==> src/rtl/adc_scanner.sv <==
// Round-robin scanner for an ADS1115-class I2C ADC: configures each channel for a
// single-shot conversion, polls for completion, reads the result and publishes it.
module adc_scanner #(
    parameter logic [6:0]  ADDRESS      = 7'h48,
    parameter int          NUM_CHANNELS = 4,
    parameter logic [11:0] CH_MUX       = 12'b111_110_101_100,
    parameter logic [2:0]  PGA          = 3'b001,
    parameter logic [2:0]  DATA_RATE    = 3'b111,
    parameter logic [7:0]  POLL_DELAY   = 8'd255,
    parameter logic [7:0]  MAX_POLLS    = 8'd16
) (
    input  logic        clk_i,
    input  logic        rst_ni,
    input  logic        start_i,
    input  logic        continuous_i,
    output logic        busy_o,
    output logic        sample_valid_o,
    output logic [1:0]  sample_channel_o,
    output logic [15:0] sample_data_o,
    output logic        scan_done_o,
    output logic        timeout_o,
    output logic [1:0]  i2c_instruction_o,
    output logic        i2c_enable_o,
    output logic [7:0]  i2c_byte_to_send_o,
    input  logic [7:0]  i2c_byte_received_i,
    input  logic        i2c_complete_i
);

    localparam logic [1:0] INSTR_START = 2'd0;
    localparam logic [1:0] INSTR_STOP  = 2'd1;
    localparam logic [1:0] INSTR_READ  = 2'd2;
    localparam logic [1:0] INSTR_WRITE = 2'd3;
    localparam logic [1:0] LAST_CH     = 2'(NUM_CHANNELS - 1);

    typedef enum logic [2:0] {
        S_IDLE, S_CONFIG, S_DELAY, S_POLL, S_SET_PTR, S_READ, S_PUBLISH, S_NEXT
    } state_t;

    typedef enum logic [1:0] {
        HS_WAIT_LOW, HS_WAIT_HIGH, HS_GAP
    } hs_t;

    state_t      state, state_next;
    hs_t         hs;
    logic [2:0]  step;
    logic [2:0]  last_step;
    logic        is_i2c;
    logic [7:0]  delay_cnt;
    logic [7:0]  poll_count;
    logic [1:0]  ch;
    logic        ready;
    logic [15:0] rd_data;
    logic [2:0]  mux_code;
    logic        byte_done;
    logic        frame_done;
    logic        poll_exhausted;

    always_comb begin
        case (ch)
            2'd0:    mux_code = CH_MUX[2:0];
            2'd1:    mux_code = CH_MUX[5:3];
            2'd2:    mux_code = CH_MUX[8:6];
            default: mux_code = CH_MUX[11:9];
        endcase
    end

    // Every frame opens with START (step 0) and closes with STOP (last_step).
    always_comb begin
        is_i2c    = 1'b1;
        last_step = 3'd4;
        case (state)
            S_CONFIG:       last_step = 3'd5;
            S_POLL, S_READ: last_step = 3'd4;
            S_SET_PTR:      last_step = 3'd3;
            default: begin
                is_i2c    = 1'b0;
                last_step = 3'd0;
            end
        endcase
    end

    assign byte_done      = is_i2c && (hs == HS_WAIT_HIGH) && i2c_complete_i;
    assign frame_done     = is_i2c && (hs == HS_GAP) && (step == last_step);
    assign poll_exhausted = ({1'b0, poll_count} + 9'd1) >= {1'b0, MAX_POLLS};
    assign i2c_enable_o   = is_i2c && (hs != HS_GAP);
    assign busy_o         = (state != S_IDLE);

    always_comb begin
        i2c_instruction_o  = INSTR_START;
        i2c_byte_to_send_o = 8'h00;
        if (is_i2c) begin
            if (step == 3'd0) begin
                i2c_instruction_o = INSTR_START;
            end else if (step == last_step) begin
                i2c_instruction_o = INSTR_STOP;
            end else begin
                case (state)
                    S_CONFIG: begin
                        i2c_instruction_o = INSTR_WRITE;
                        case (step)
                            3'd1:    i2c_byte_to_send_o = {ADDRESS, 1'b0};
                            3'd2:    i2c_byte_to_send_o = 8'h01;
                            3'd3:    i2c_byte_to_send_o = {1'b1, mux_code, PGA, 1'b1};
                            default: i2c_byte_to_send_o = {DATA_RATE, 5'b00011};
                        endcase
                    end
                    S_SET_PTR: begin
                        i2c_instruction_o  = INSTR_WRITE;
                        i2c_byte_to_send_o = (step == 3'd1) ? {ADDRESS, 1'b0} : 8'h00;
                    end
                    default: begin
                        if (step == 3'd1) begin
                            i2c_instruction_o  = INSTR_WRITE;
                            i2c_byte_to_send_o = {ADDRESS, 1'b1};
                        end else begin
                            i2c_instruction_o = INSTR_READ;
                        end
                    end
                endcase
            end
        end
    end

    always_comb begin
        state_next = state;
        case (state)
            S_IDLE:    if (start_i) state_next = S_CONFIG;
            S_CONFIG:  if (frame_done) state_next = S_DELAY;
            S_DELAY:   if (delay_cnt == POLL_DELAY) state_next = S_POLL;
            S_POLL: begin
                if (frame_done) begin
                    if (ready)               state_next = S_SET_PTR;
                    else if (poll_exhausted) state_next = S_NEXT;
                    else                     state_next = S_DELAY;
                end
            end
            S_SET_PTR: if (frame_done) state_next = S_READ;
            S_READ:    if (frame_done) state_next = S_PUBLISH;
            S_PUBLISH: state_next = S_NEXT;
            S_NEXT: begin
                if (ch < LAST_CH)       state_next = S_CONFIG;
                else if (continuous_i)  state_next = S_CONFIG;
                else                    state_next = S_IDLE;
            end
            default:   state_next = S_IDLE;
        endcase
    end

    always_ff @(posedge clk_i or negedge rst_ni) begin
        if (!rst_ni) state <= S_IDLE;
        else         state <= state_next;
    end

    // Completion must be seen low then high, so a stale high never ends a byte.
    always_ff @(posedge clk_i or negedge rst_ni) begin
        if (!rst_ni) begin
            step <= 3'd0;
            hs   <= HS_WAIT_LOW;
        end else if (state_next != state) begin
            step <= 3'd0;
            hs   <= HS_WAIT_LOW;
        end else if (is_i2c) begin
            case (hs)
                HS_WAIT_LOW:  if (!i2c_complete_i) hs <= HS_WAIT_HIGH;
                HS_WAIT_HIGH: if (i2c_complete_i) hs <= HS_GAP;
                HS_GAP: begin
                    step <= step + 3'd1;
                    hs   <= HS_WAIT_LOW;
                end
                default:      hs <= HS_WAIT_LOW;
            endcase
        end
    end

    always_ff @(posedge clk_i or negedge rst_ni) begin
        if (!rst_ni) begin
            delay_cnt        <= 8'd0;
            poll_count       <= 8'd0;
            ch               <= 2'd0;
            ready            <= 1'b0;
            rd_data          <= 16'h0000;
            timeout_o        <= 1'b0;
            sample_valid_o   <= 1'b0;
            sample_channel_o <= 2'd0;
            sample_data_o    <= 16'h0000;
            scan_done_o      <= 1'b0;
        end else begin
            sample_valid_o <= 1'b0;
            scan_done_o    <= 1'b0;

            delay_cnt <= (state == S_DELAY) ? delay_cnt + 8'd1 : 8'd0;

            if (state_next == S_CONFIG && state != S_CONFIG)
                poll_count <= 8'd0;
            else if (state == S_POLL && state_next != S_POLL && !ready)
                poll_count <= poll_count + 8'd1;

            if (byte_done && state == S_POLL && step == 3'd2)
                ready <= i2c_byte_received_i[7];
            if (byte_done && state == S_READ && step == 3'd2)
                rd_data[15:8] <= i2c_byte_received_i;
            if (byte_done && state == S_READ && step == 3'd3)
                rd_data[7:0] <= i2c_byte_received_i;

            if (state == S_IDLE && start_i)
                timeout_o <= 1'b0;
            else if (state == S_POLL && state_next == S_NEXT)
                timeout_o <= 1'b1;

            if (state == S_IDLE && start_i)
                ch <= 2'd0;
            else if (state == S_NEXT)
                ch <= (ch < LAST_CH) ? ch + 2'd1 : 2'd0;

            if (state == S_PUBLISH) begin
                sample_valid_o   <= 1'b1;
                sample_channel_o <= ch;
                sample_data_o    <= rd_data;
            end

            if (state == S_NEXT && ch == LAST_CH)
                scan_done_o <= 1'b1;
        end
    end

endmodule

==> config.mk <==
export PLATFORM = asap7
export DESIGN_NAME = adc_scanner
export DESIGN_NICKNAME = d
export VERILOG_FILES = /design/src/rtl/adc_scanner.sv
export SDC_FILE = /design/constraint.sdc
export NUM_CORES = 1
export LEC_CHECK = 0
export ABC_CLOCK_PERIOD_IN_PS = 370
export BUFFER_PORTS_ARGS = -buffer_cell BUFx2_ASAP7_75t_R
export CAP_MARGIN = 20
export CORE_UTILIZATION = 37
export CORNER = TC
export CTS_BUF_LIST = BUFx2_ASAP7_75t_R BUFx4_ASAP7_75t_R BUFx8_ASAP7_75t_R
export CTS_CLUSTER_SIZE = 40
export DETAILED_ROUTE_END_ITERATION = 6
export MAX_ROUTING_LAYER = M5
export SLEW_MARGIN = 10
export SYNTH_ARGS = -nofsm -noshare
export SYNTH_HDL_FRONTEND = slang
export SYNTH_SLANG_ARGS = --single-unit
export TNS_END_PERCENT = 20
==> constraint.sdc <==
# times in ps, capacitances in fF
create_clock -name clk_i -period 370 [get_ports clk_i]
set_input_delay 74 -clock clk_i [delete_from_list [all_inputs] [get_ports clk_i]]
set_output_delay 74 -clock clk_i [all_outputs]
set_load 1 [all_outputs]
[Word-level counts from Yosys, hierarchy flattened]
Index checks and enable logic that the tools add are counted.
Operators by class
  $add $sub $neg: 5
  order comparisons: 2
  equality and inequality tests: 25
  mux-type cells: 44
  reduce and logical (&&, ||, !) cells: 32
Operator list (count)
  8-bit two-way mux: 8
  3-bit two-way mux: 11
  3-bit case mux with 8 select lines: 1
  8-bit case mux with 3 select lines: 1
  2-bit two-way mux: 10
  8-bit by 1-bit adder with 8-bit output (second input constant): 2
  1-bit logical AND: 16
  8-bit case mux with 2 select lines: 1
  3-bit equality test (second input constant): 5
  3-bit by 2-bit equality test with 1-bit output (second input constant): 4
  2-bit nonzero test: 5
  8-bit by 1-bit adder with 9-bit output (second input constant): 1
  3-bit by 1-bit equality test with 1-bit output (second input constant): 3
  9-bit by 5-bit greater-or-equal comparator with 1-bit output (second input constant): 1
  1-bit two-way mux: 9
  3-bit case mux with 3 select lines: 1
  8-bit equality test (second input constant): 1
  2-bit equality test (second input constant): 3
  3-bit logical NOT: 2
  3-bit by 2-bit inequality test with 1-bit output (second input constant): 2
  2-bit case mux with 3 select lines: 1
  2-bit by 1-bit equality test with 1-bit output (second input constant): 2
  2-bit logical NOT: 2
  2-bit case mux with 2 select lines: 1
  other kinds (14): 15
Storage, ports and cells
  register bits: 64
  output and inout port bits: 33

[Logic depth before layout (Yosys ltp)]
Gate-level depths: netlist of run 1.
  depth after elaboration: 12
  depth in mapped cells: 11
  mapped depth without buffers: 8

[Worst setup path before layout of run 1]
No wires, ideal clock.
  path type: register to register
  start point: reg step[0]
  end point: reg poll_count[7]
  library setup time: 18.7 ps
  data arrival time: 378.8 ps
  data required time: 351.3 ps
  path slack: -27.5 ps
  stages on the path, launching flop included: 11
  path buffers: 3
  clock period less this slack: 397.5 ps
  path through: DFFASRHQNx1 BUFx6f XNOR2x1 OR5x1 OA211x2 BUFx6f OR4x1 BUFx6f OR5x1 XOR2x2 AND2x2
On the way
  longest elaborated chain between the ends: 8
  elaborated cells on any way between the ends: 14
  those cells by class: 3 x eq/ne; 6 x mux; 5 x reduce/logical
RTL lines
  from (decl): line 45  | logic [2:0] step;
  from (signal assigned): line 167  | step <= step + 3'd1;
  3-bit equality test *: line 83  | assign frame_done = is_i2c && (hs == HS_GAP) && (step == last_step);
  1-bit logical AND *: line 83
  3-bit two-way mux, on equally long branches
  3-bit case mux with 8 select lines *: line 126  | case (state)
  3-bit by 2-bit inequality test with 1-bit output: line 195  | else if (state == S_POLL && state_next != S_POLL && !ready)
  1-bit logical AND (2 in a row): line 195
  2-bit nonzero test (no source line)
  to (signal assigned): line 196  | poll_count <= poll_count + 8'd1;
  to (decl): line 49  | logic [7:0] poll_count;
Mark *: on every way between the ends. The rest lies on a longest branch, timed or not.
A chain may end at the register's enable or synchronous reset.

[Worst setup path in the final report of run 1]
  start point: reg state[2]
  end point: reg poll_count[3]
On the way
  longest elaborated chain between the ends: 11
  elaborated cells on any way between the ends: 30
  those cells by class: 11 x eq/ne; 10 x mux; 9 x reduce/logical
RTL lines
  from (decl): line 43  | state_t state, state_next;
  from (signal assigned): line 151  | else state <= state_next;
  3-bit equality test, or another cell as far along: line 71, 126
  2-bit OR reduction or 4-bit OR reduction (tied branches)
  3-bit case mux with 3 select lines or 1-bit two-way mux (tied branches): line 71  | case (state)
  3-bit equality test or 1-bit logical AND (tied branches): line 83
  1-bit logical AND: line 83
  3-bit two-way mux, on equally long branches
  3-bit case mux with 8 select lines: line 126
  3-bit by 2-bit inequality test with 1-bit output: line 195
  1-bit logical AND (2 in a row): line 195
  2-bit nonzero test (no source line)
Parallel ways exist; a longest one is shown, timed or not.

==> impl_metrics.csv, run 1 <==
group,metric,value,unit
critical_path,crit_fanout,8,
critical_path,crit_path_frequent_cell,"OA211x2",
die,die_x,13.59,um
critical_path,slowest_stage,"DFFASRHQNx1",
critical_path,r2r_setup_slack,-15,ps
timing,worstMarginPinSlew,171.9,ps
timing,skew,3.831,ps
timing,finalHoldViolations,0,
layout,syn_to_final_growth,25.53,%
die,die_y,13.59,um
logic_synthesis,synth_cell_types,31,
critical_path,timing.rr.start,"state[2]$_DFF_PN0_",
drt,dr.pass1.iters,3,
global_route,grt_pass1_vias,3218,
logic_synthesis,synth_top_area_frac,0.4883,
critical_path,critPathCaptureType,"flip-flop",
critical_path,reg2reg_to,"poll_count[3]$_DFFE_PN0P_",
logic_synthesis,syn_area,49.69,um2
placement,hpwl,683.3,um
logic_synthesis,synth_area_leader_cell,"DFFASRHQNx1",
layout,stdcell_count,571,
placement,numPortBuffers,43,
die,row_count,42,
global_route,grt_usage,0.08659,
clock_tree,path_clk_slew,21,ps
die,core-area,131.0,um2
drt,wl,945,um
min_path,min_path_type,"in2async",
logic_synthesis,ys_seq_area_frac,0.4883,
die,start_util,0.3792,
timing,tns,-84.62,ps
power,ir_drop,3502,uV
drt,wl_per_cell,1.655,um
critical_path,cp.depth,7,
critical_path,startpoint,"state[2]$_DFF_PN0_",
critical_path,endpoint,"poll_count[3]$_DFFE_PN0P_",
timing,post-route-period-util,1.041,
logic_synthesis,synth.ff_latch_count,64,
clock_tree,cts_root_buffer,"BUFx4",
drt,via_count,3456,
timing,slew_headroom,0.4627,
clock_tree,htree_levels,3,
placement,dp.cells,547,
timing,rsz0062_at_grt,"yes",
critical_path,critical_path.top_delay_family,"compound AO/OA/AOI/OAI gates",
global_route,grt_pass1_wl,1.550,mm
power,p_leak,51.97,nW
clock_tree,cts_tree,"built",
logic_synthesis,syn_area_per_cell,0.1440,um2
drt,ant_nets,0,
drt,wl_m3,444,um
timing,finalSetupViolations,9,
critical_path,startpoint_type,"flip-flop",
global_route,overflow,0,
clock_tree,clk_latency,62,ps
logic_synthesis,ys.flop_type,"DFFASRHQNx1",
clock_tree,cts_buffers,9,
drt,via_per_inst,6.053,
clock_tree,cts_max_path_buffers,2,
critical_path,slowest_delay,82,ps
critical_path,ff2ff_path_depth,7,
timing,final.setup.worst_slack,-15.25,ps
layout,fin_nets,496,
logic_synthesis,postSynthCellCount,345,
logic_synthesis,synth_commonest_cells,"DFFASRHQNx1, NAND2x1, OA21x2, INVx1, BUFx2",
logic_synthesis,synth_warnings,1,
die,dieArea,184.6,um2
global_route,grt_max_degree,40,
power,power.density,8724,mW/mm2
job,cap_violations,0,
logic_synthesis,yosysMostFrequentCell,"DFFASRHQNx1",
die,pin_count,46,
critical_path,crit_arrival,441,ps
drt,drc,0,
layout,drive_gt1_frac,0.3881,
critical_path,worstPathCellList,"XNOR2x1 > OR5x1 > OA211x2 > OR4x2 > OA211x2 > AO21x2 > OA211x2",
timing,min_period,385.3,ps
critical_path,critPathBufInv,0,
power,p_total,0.0005441,W
layout,n_antenna_cell,0,
drt,dr_wl_m4,67,um
critical_path,cp.required,426,ps
clock_tree,cts.sinks,64,
critical_path,crit_type,"reg2reg",
layout,fin_util,0.4760,
drt,drtIter0Drc,65,
drt,m2Wirelength,401,um
timing,max_freq,2.596,GHz
placement,gp_congestion,0.6025,
run_status,status,"finished, violations left",
run_status,violations,"negative setup slack",
logic_synthesis,async_flop_share,1.000,
layout,post-route-cell-area,62.37,um2
layout,fillers,688,
timing,drv_slew,0,
placement,place_area,59.34,um2
logic_synthesis,synthTopCellsByArea,"DFFASRHQNx1, NAND2x1, OA21x2",
-- worst reg2reg max path: stages (launching register included) --
cell         delay (ps)
DFFASRHQNx1          82
XNOR2x1              31
OR5x1                48
OA211x2              42
OR4x2                58
OA211x2              43
AO21x2               36
OA211x2              39
-- power breakdown --
part           internal [W]  switching, W
Sequential         0.000153     0.0000131
Clock             0.0000584     0.0000755
Combinational      0.000135      0.000109
-- final cells by class --
| class | count | area (um2) | share of cell area |
|---|---|---|---|
| sequential | 64 | 24.26 | 0.3890 |
| multi-input combinational | 216 | 21.87 | 0.3506 |
| clock buffer | 10 | 1.094 | 0.01753 |
| clock inverter | 5 | 0.3937 | 0.006311 |
| timing repair buffer | 88 | 7.655 | 0.1227 |
| inverter | 38 | 1.764 | 0.02828 |
| tie | 66 | 2.887 | 0.04628 |
| tap | 84 | 2.449 | 0.03927 |
-- metrics by stage --
step | hold slack [ps] | worst slack, ps
finish | 28.61 | -15.25
global route | 27.64 | -24.66
CTS | 29.01 | -11.61
detailed placement | 71.29 | -6.780
global placement | 69.28 | -3.728
floorplan | 52.84 | -16.97
-- worst min path at each step --
stage,to,depth (start not counted),slack [ps]
detailed placement,delay_cnt[6]$_DFF_PN0_,2,71
CTS,sample_data_o[14]$_DFFE_PN0P_,1,29
global route,rd_data[2]$_DFFE_PN0P_,2,28
floorplan,ch[0]$_DFFE_PN0P_,0,53
global placement,delay_cnt[5]$_DFF_PN0_,2,69
finish,sample_data_o[14]$_DFFE_PN0P_,1,29
-- cells by family (layout without fill, tap and decap cells) --
| family | after synthesis | in the layout | share of synthesized area |
|---|---|---|---|
| compound gates | 79 | 79 | 0.1681 |
| buf+inv | 63 | 141 | 0.07629 |
| other cells | 2 | 66 | 0.001761 |
| simple gates | 128 | 128 | 0.2362 |
| xor+xnor | 9 | 9 | 0.02934 |
| flops | 64 | 64 | 0.4883 |
-- layer usage --
| layer | GRT usage | vias to the layer above | part of all wire |
|---|---|---|---|
| M1 | - | 1351 | - |
| M2 | 0.1596 | 1906 | 0.42 |
| M3 | 0.1222 | 165 | 0.47 |
| M4 | 0.02395 | 34 | 0.071 |
| M5 | 0.02136 | 0 | 0.034 |
| M6 | - | 0 | 0 |
| M7 | - | - | 0 |
-- flip-flops by register name, indices dropped and copies added (netlist names) --
name              flops
poll_count            8
step                  3
scan_done_o           1
sample_valid_o        1
rd_data              16
sample_channel_o      2
timeout_o             1
state                 3
delay_cnt             8
ready                 1
hs                    2
sample_data_o        16
ch                    2
-- cells in the final DEF (no fill, tap or decap), types with 2 or more instances in the layout --
master	instances
AND2x2	12
AND2x4	4
AND3x1	19
AND4x1	6
AND5x1	2
AO21x1	15
AO21x2	2
AOI211x1	2
BUFx2	39
BUFx3	40
BUFx4	9
BUFx6f	9
DFFASRHQNx1	64
INVx1	35
INVx2	2
INVx3	3
INVx5	2
NAND2x1	46
NOR2x1	3
NOR3x1	3
OA211x2	8
OA21x2	39
OAI21x1	9
OR2x2	8
OR3x1	14
OR4x1	7
OR5x1	2
TIEHIx1	64
TIELOx1	2
XNOR2x2	2
XOR2x2	6
-- timing repair --
item,4_1_cts,5_1_grt
pin swaps,7,9
hold buffers,0,0
endpoints found under the setup margin,17,15
setup buffers,7,2
gates resized for setup,19,7
Note: power is estimated with default switching activity, not from simulation.
==> inputs of run 2 (changes only) <==
--- a/config.mk
+++ b/config.mk
@@ -5,7 +5,7 @@
 export SDC_FILE = /design/constraint.sdc
 export NUM_CORES = 1
 export LEC_CHECK = 0
-export ABC_CLOCK_PERIOD_IN_PS = 370
+export ABC_CLOCK_PERIOD_IN_PS = 330
 export BUFFER_PORTS_ARGS = -buffer_cell BUFx2_ASAP7_75t_R
 export CAP_MARGIN = 20
 export CORE_UTILIZATION = 37
==> constraint.sdc (replaced) <==
# times in ps, capacitances in fF
create_clock -name clk_i -period 330 [get_ports clk_i]
set_input_delay 16.5 -clock clk_i [delete_from_list [all_inputs] [get_ports clk_i]]
set_output_delay 16.5 -clock clk_i [all_outputs]
set_load 1 [all_outputs]
==> impl_metrics.csv, run 2 (synthesis gave the netlist of run 1 again) <==
group,metric,value,unit
run_status,status,"finished, violations left",
run_status,violations,"negative hold slack, negative setup slack",
layout,fin_nets,523,
timing,worstMarginPinSlew,205.9,ps
die,start_util,0.3792,
critical_path,startpoint_type,"flip-flop",
timing,finalSetupViolations,17,
timing,slew_headroom,0.3566,
critical_path,startpoint,"state[2]$_DFF_PN0_",
global_route,overflow,0,
drt,drtIter0Drc,75,
timing,post-route-period-util,1.110,
drt,wl,939,um
timing,rsz0062_at_grt,"yes",
timing,final.setup.worst_slack,-36.29,ps
critical_path,slowest_stage,"DFFASRHQNx1",
placement,hpwl,704.3,um
drt,dr.pass1.iters,3,
critical_path,cp.depth,10,
die,die_y,13.59,um
timing,drv_slew,0,
die,dieArea,184.6,um2
global_route,grt_pass1_wl,1.583,mm
layout,reg_top3,"rd_data: 16 flops, sample_data_o: 16 flops",
clock_tree,cts_tree,"built",
clock_tree,clk_latency,62,ps
global_route,grt_usage,0.08820,
clock_tree,cts_root_buffer,"BUFx4",
timing,min_period,366.3,ps
layout,layout.cells.most_common_list,"DFFASRHQNx1, TIEHIx1, BUFx2",
layout,n_antenna_cell,0,
min_path,min_path_type,"in2async",
drt,ant_nets,0,
critical_path,timing.rr.start,"state[2]$_DFF_PN0_",
critical_path,critPathBufInv,3,
die,pin_count,46,
clock_tree,htree_levels,3,
timing,tns,-312.5,ps
job,cap_violations,0,
drt,via_count,3595,
layout,syn_to_final_growth,29.43,%
timing,finalHoldViolations,3,
die,die_x,13.59,um
global_route,grt_pass1_vias,3428,
critical_path,cp.required,373,ps
critical_path,slowest_delay,67,ps
die,row_count,42,
critical_path,crit_type,"reg2reg",
clock_tree,cts_max_path_buffers,2,
critical_path,worstPathCellList,"BUFx3 > BUFx6f > NOR2x2 > AO21x1 > OR3x1 > OR4x1 > BUFx3 > OR4x1 > NAND2x1 > AND3x1",
critical_path,crit_arrival,410,ps
timing,skew,4.142,ps
clock_tree,cts.sinks,64,
placement,pre_cts_ws,-42.88,ps
critical_path,ff2ff_path_depth,10,
critical_path,critPathCaptureType,"flip-flop",
die,core-area,131.0,um2
critical_path,r2r_setup_slack,-36,ps
drt,wl_per_cell,1.570,um
power,power.density,9678,mW/mm2
timing,max_freq,2.730,GHz
critical_path,critical_path.top_delay_family,"simple AND/OR/NAND/NOR gates",
placement,gp_congestion,0.6098,
critical_path,crit_fanout,5,
clock_tree,path_clk_slew,21,ps
drt,via_per_inst,6.012,
layout,fin_util,0.4908,
drt,drc,0,
power,p_leak,54.30,nW
global_route,grt_max_degree,65,
power,ir_drop,3183,uV
clock_tree,cts_buffers,9,
timing,hold_ws,-3.718,ps
placement,numPortBuffers,43,
layout,drive_gt1_frac,0.4202,
run 2: worst paths after layout:
path	end
min in group clk_i	rd_data[6]$_DFFE_PN0P_
max in group asynchronous	sample_channel_o[1]$_DFFE_PN0P_
min	sample_data_o[13]$_DFFE_PN0P_
min reg2reg	sample_data_o[12]$_DFFE_PN0P_
max reg2reg	poll_count[6]$_DFFE_PN0P_
max	poll_count[6]$_DFFE_PN0P_
run 2: area by class of cell:
| type | instances | area, um2 |
|---|---|---|
| Tie cell | 66 | 2.887 |
| Clock inverter | 2 | 0.1458 |
| Sequential cell | 64 | 24.26 |
| Tap cell | 84 | 2.449 |
| Timing Repair Buffer | 115 | 9.492 |
| Multi-Input combinational cell | 216 | 21.74 |
| Inverter | 38 | 1.720 |
| Fill cell | 728 | 66.73 |
| Clock buffer | 13 | 1.618 |
run 2: per-stage QoR:
step / total power, W / instances / hold slack (ps) / instance area, um2
6_report: 0.0006224 / 598 / -3.718 / 64.31
5_1_grt: 0.0006462 / 598 / 0.7293 / 64.31
4_1_cts: 0.0006233 / 595 / 1.295 / 63.88
3_5_place_dp: 0.0004478 / 560 / 45.52 / 60.36
3_3_place_gp: 0.0004471 / 560 / 45.39 / 60.36
2_1_floorplan: 0.0003653 / 409 / -4.663 / 52.49
run 2: layer usage:
metal,share of wire,vias up,global-route usage,wire [um]
M2,0.42,1988,0.1595,390
M5,0.043,0,0.02986,40
M4,0.067,41,0.01538,63
M6,0,0,-,0
M1,-,1406,-,-
M3,0.47,160,0.1281,445
M7,0,-,-,0
run 2: repair_timing:
action                                  in CTS  in global routing
pin swaps                                    9                  7
resized for setup                            8                  6
endpoints found under the setup margin      21                 22
endpoints found under the hold margin       18                  0
setup buffers                                2                  3
hold buffers                                18                  0
run 2: power by group:
| group | total (W) | switching [W] | internal (W) |
|---|---|---|---|
| sequential | 0.000185 | 0.0000134 | 0.000172 |
| clock | 0.000171 | 0.0000795 | 0.0000912 |
| combinational | 0.000267 | 0.000120 | 0.000146 |
==> inputs of run 3 (changes only) <==
--- a/config.mk
+++ b/config.mk
@@ -8,6 +8,7 @@
 export ABC_CLOCK_PERIOD_IN_PS = 330
 export BUFFER_PORTS_ARGS = -buffer_cell BUFx2_ASAP7_75t_R
 export CAP_MARGIN = 20
+export CORE_ASPECT_RATIO = 2
 export CORE_UTILIZATION = 37
 export CORNER = TC
 export CTS_BUF_LIST = BUFx2_ASAP7_75t_R BUFx4_ASAP7_75t_R BUFx8_ASAP7_75t_R
==> impl_metrics.csv, run 3 (synthesis gave the netlist of run 1 again) <==
group,metric,value,unit
layout,drive_gt1_frac,0.4264,
min_path,min_path_type,"in2async",
critical_path,crit_type,"reg2reg",
clock_tree,clk_latency,61,ps
job,cap_violations,0,
drt,m2Wirelength,332,um
clock_tree,cts_buffers,9,
global_route,grt_usage,0.09336,
global_route,grtUsagem3,0.1693,
timing,max_freq,2.635,GHz
timing,worstMarginPinSlew,215.5,ps
critical_path,r2r_setup_slack,-50,ps
global_route,grt_pass1_wl,1.698,mm
drt,drtIter0Drc,74,
global_route,grt_pass1_vias,3559,
layout,n_antenna_cell,0,
drt,wl,1.058,mm
power,p_total,0.0006266,W
placement,pre_cts_ws,-45.28,ps
global_route,busiest_layer,"M3",
timing,finalHoldViolations,0,
timing,skew,4.170,ps
die,core-area,132.1,um2
timing,final.setup.worst_slack,-49.52,ps
drt,drc,0,
layout,reg_top3,"rd_data: 16 flops, sample_data_o: 16 flops",
clock_tree,path_clk_slew,23,ps
drt,via_count,3689,
clock_tree,cts.sinks,64,
global_route,grtUsagem2,0.1303,
placement,gp_congestion,0.5648,
clock_tree,cts_tree,"built",
global_route,overflow,0,
power,p_leak,54.78,nW
drt,via_per_inst,5.800,
timing,finalSetupViolations,17,
clock_tree,htree_levels,3,
power,ir_drop,2597,uV
critical_path,crit_arrival,424,ps
layout,syn_to_final_growth,32.33,%
die,die_y,18.39,um
layout,fillers,697,
timing,hold_ws,9.331,ps
drt,wl_m3,624,um
drt,ant_nets,0,
critical_path,cp.required,375,ps
die,pin_count,46,
clock_tree,cts_root_buffer,"BUFx4",
die,die_x,10.19,um
timing,min_period,379.5,ps
timing,post-route-period-util,1.150,
layout,layout.cells.most_common_list,"DFFASRHQNx1, TIEHIx1, BUFx2",
critical_path,startpoint_type,"flip-flop",
timing,rsz0062_at_grt,"yes",
placement,hpwl,789.7,um
timing,tns,-485.2,ps
clock_tree,cts_max_path_buffers,2,
global_route,grtUsagem4,0.01830,
power,power.density,9529,mW/mm2
placement,numPortBuffers,43,
global_route,grt_max_degree,65,
die,dieArea,187.4,um2
drt,dr.pass1.iters,2,
timing,drv_slew,0,
critical_path,critPathCaptureType,"flip-flop",
die,row_count,60,
timing,slew_headroom,0.3266,
drt,dr_wl_m4,61,um
drt,wl_per_cell,1.664,um
layout,fin_util,0.4978,
run_status,violations,"negative setup slack",
critical_path,crit_fanout,7,
layout,fin_nets,524,
die,start_util,0.3762,
run_status,status,"finished, violations left",
## run 3: final timing paths
| check | from | cells past startpoint | to |
|---|---|---|---|
| max reg2reg | state[2]$_DFF_PN0_ | 7 | poll_count[7]$_DFFE_PN0P_ |
| max | state[2]$_DFF_PN0_ | 7 | poll_count[7]$_DFFE_PN0P_ |
| min in group clk_i | i2c_byte_received_i[4] | 4 | rd_data[4]$_DFFE_PN0P_ |
| max in group asynchronous | rst_ni | 3 | timeout_o$_DFFE_PN0P_ |
| min | rst_ni | 3 | sample_data_o[2]$_DFFE_PN0P_ |
| min reg2reg | rd_data[15]$_DFFE_PN0P_ | 2 | sample_data_o[15]$_DFFE_PN0P_ |
## run 3: repair_timing
action                                  4_1_cts  5_1_grt
endpoints found under the hold margin        18        6
resized for setup                            10       15
hold buffers                                 18        1
setup buffers                                 6        2
endpoints found under the setup margin       20       20
pin swaps                                     5       10
## run 3: power breakdown
| group | switching [W] | internal (W) | total (W) |
|---|---|---|---|
| combinational | 0.000129 | 0.000153 | 0.000282 |
| clock | 0.0000847 | 0.0000746 | 0.000159 |
| sequential | 0.0000140 | 0.000172 | 0.000186 |
| total | 0.000228 | 0.000399 | 0.000627 |
## run 3: stage by stage
| step | area, um2 | instances |
|---|---|---|
| after floorplan | 52.49 | 409 |
| after global placement | 61.09 | 593 |
| after detailed placement | 61.09 | 593 |
| after CTS | 64.88 | 633 |
| after global routing | 65.76 | 636 |
| final | 65.76 | 636 |
## run 3: routing by layer
metal | up-vias | share of wire
M1 | 1406 | -
M2 | 2078 | 0.31
M3 | 171 | 0.59
M4 | 34 | 0.058
M5 | 0 | 0.037
M6 | 0 | 0
M7 | - | 0
## run 3: worst max-delay path: stages, from the launching register on
cell         delay [ps]
DFFASRHQNx1          80
XNOR2x1              30
OR5x1                45
OA211x2              43
OR4x2                52
OR5x1                55
XOR2x2               36
AND2x2               19
## run 3: layout make-up
class,instances,area [um2],area share
sequential,64,24.26,0.3690
timing repair buffer,116,9.608,0.1461
multi-input combinational,216,22.13,0.3366
tap,120,3.499,0.05322
clock buffer,11,1.268,0.01929
clock inverter,5,0.3645,0.005543
inverter,38,1.735,0.02639
tie,66,2.887,0.04390
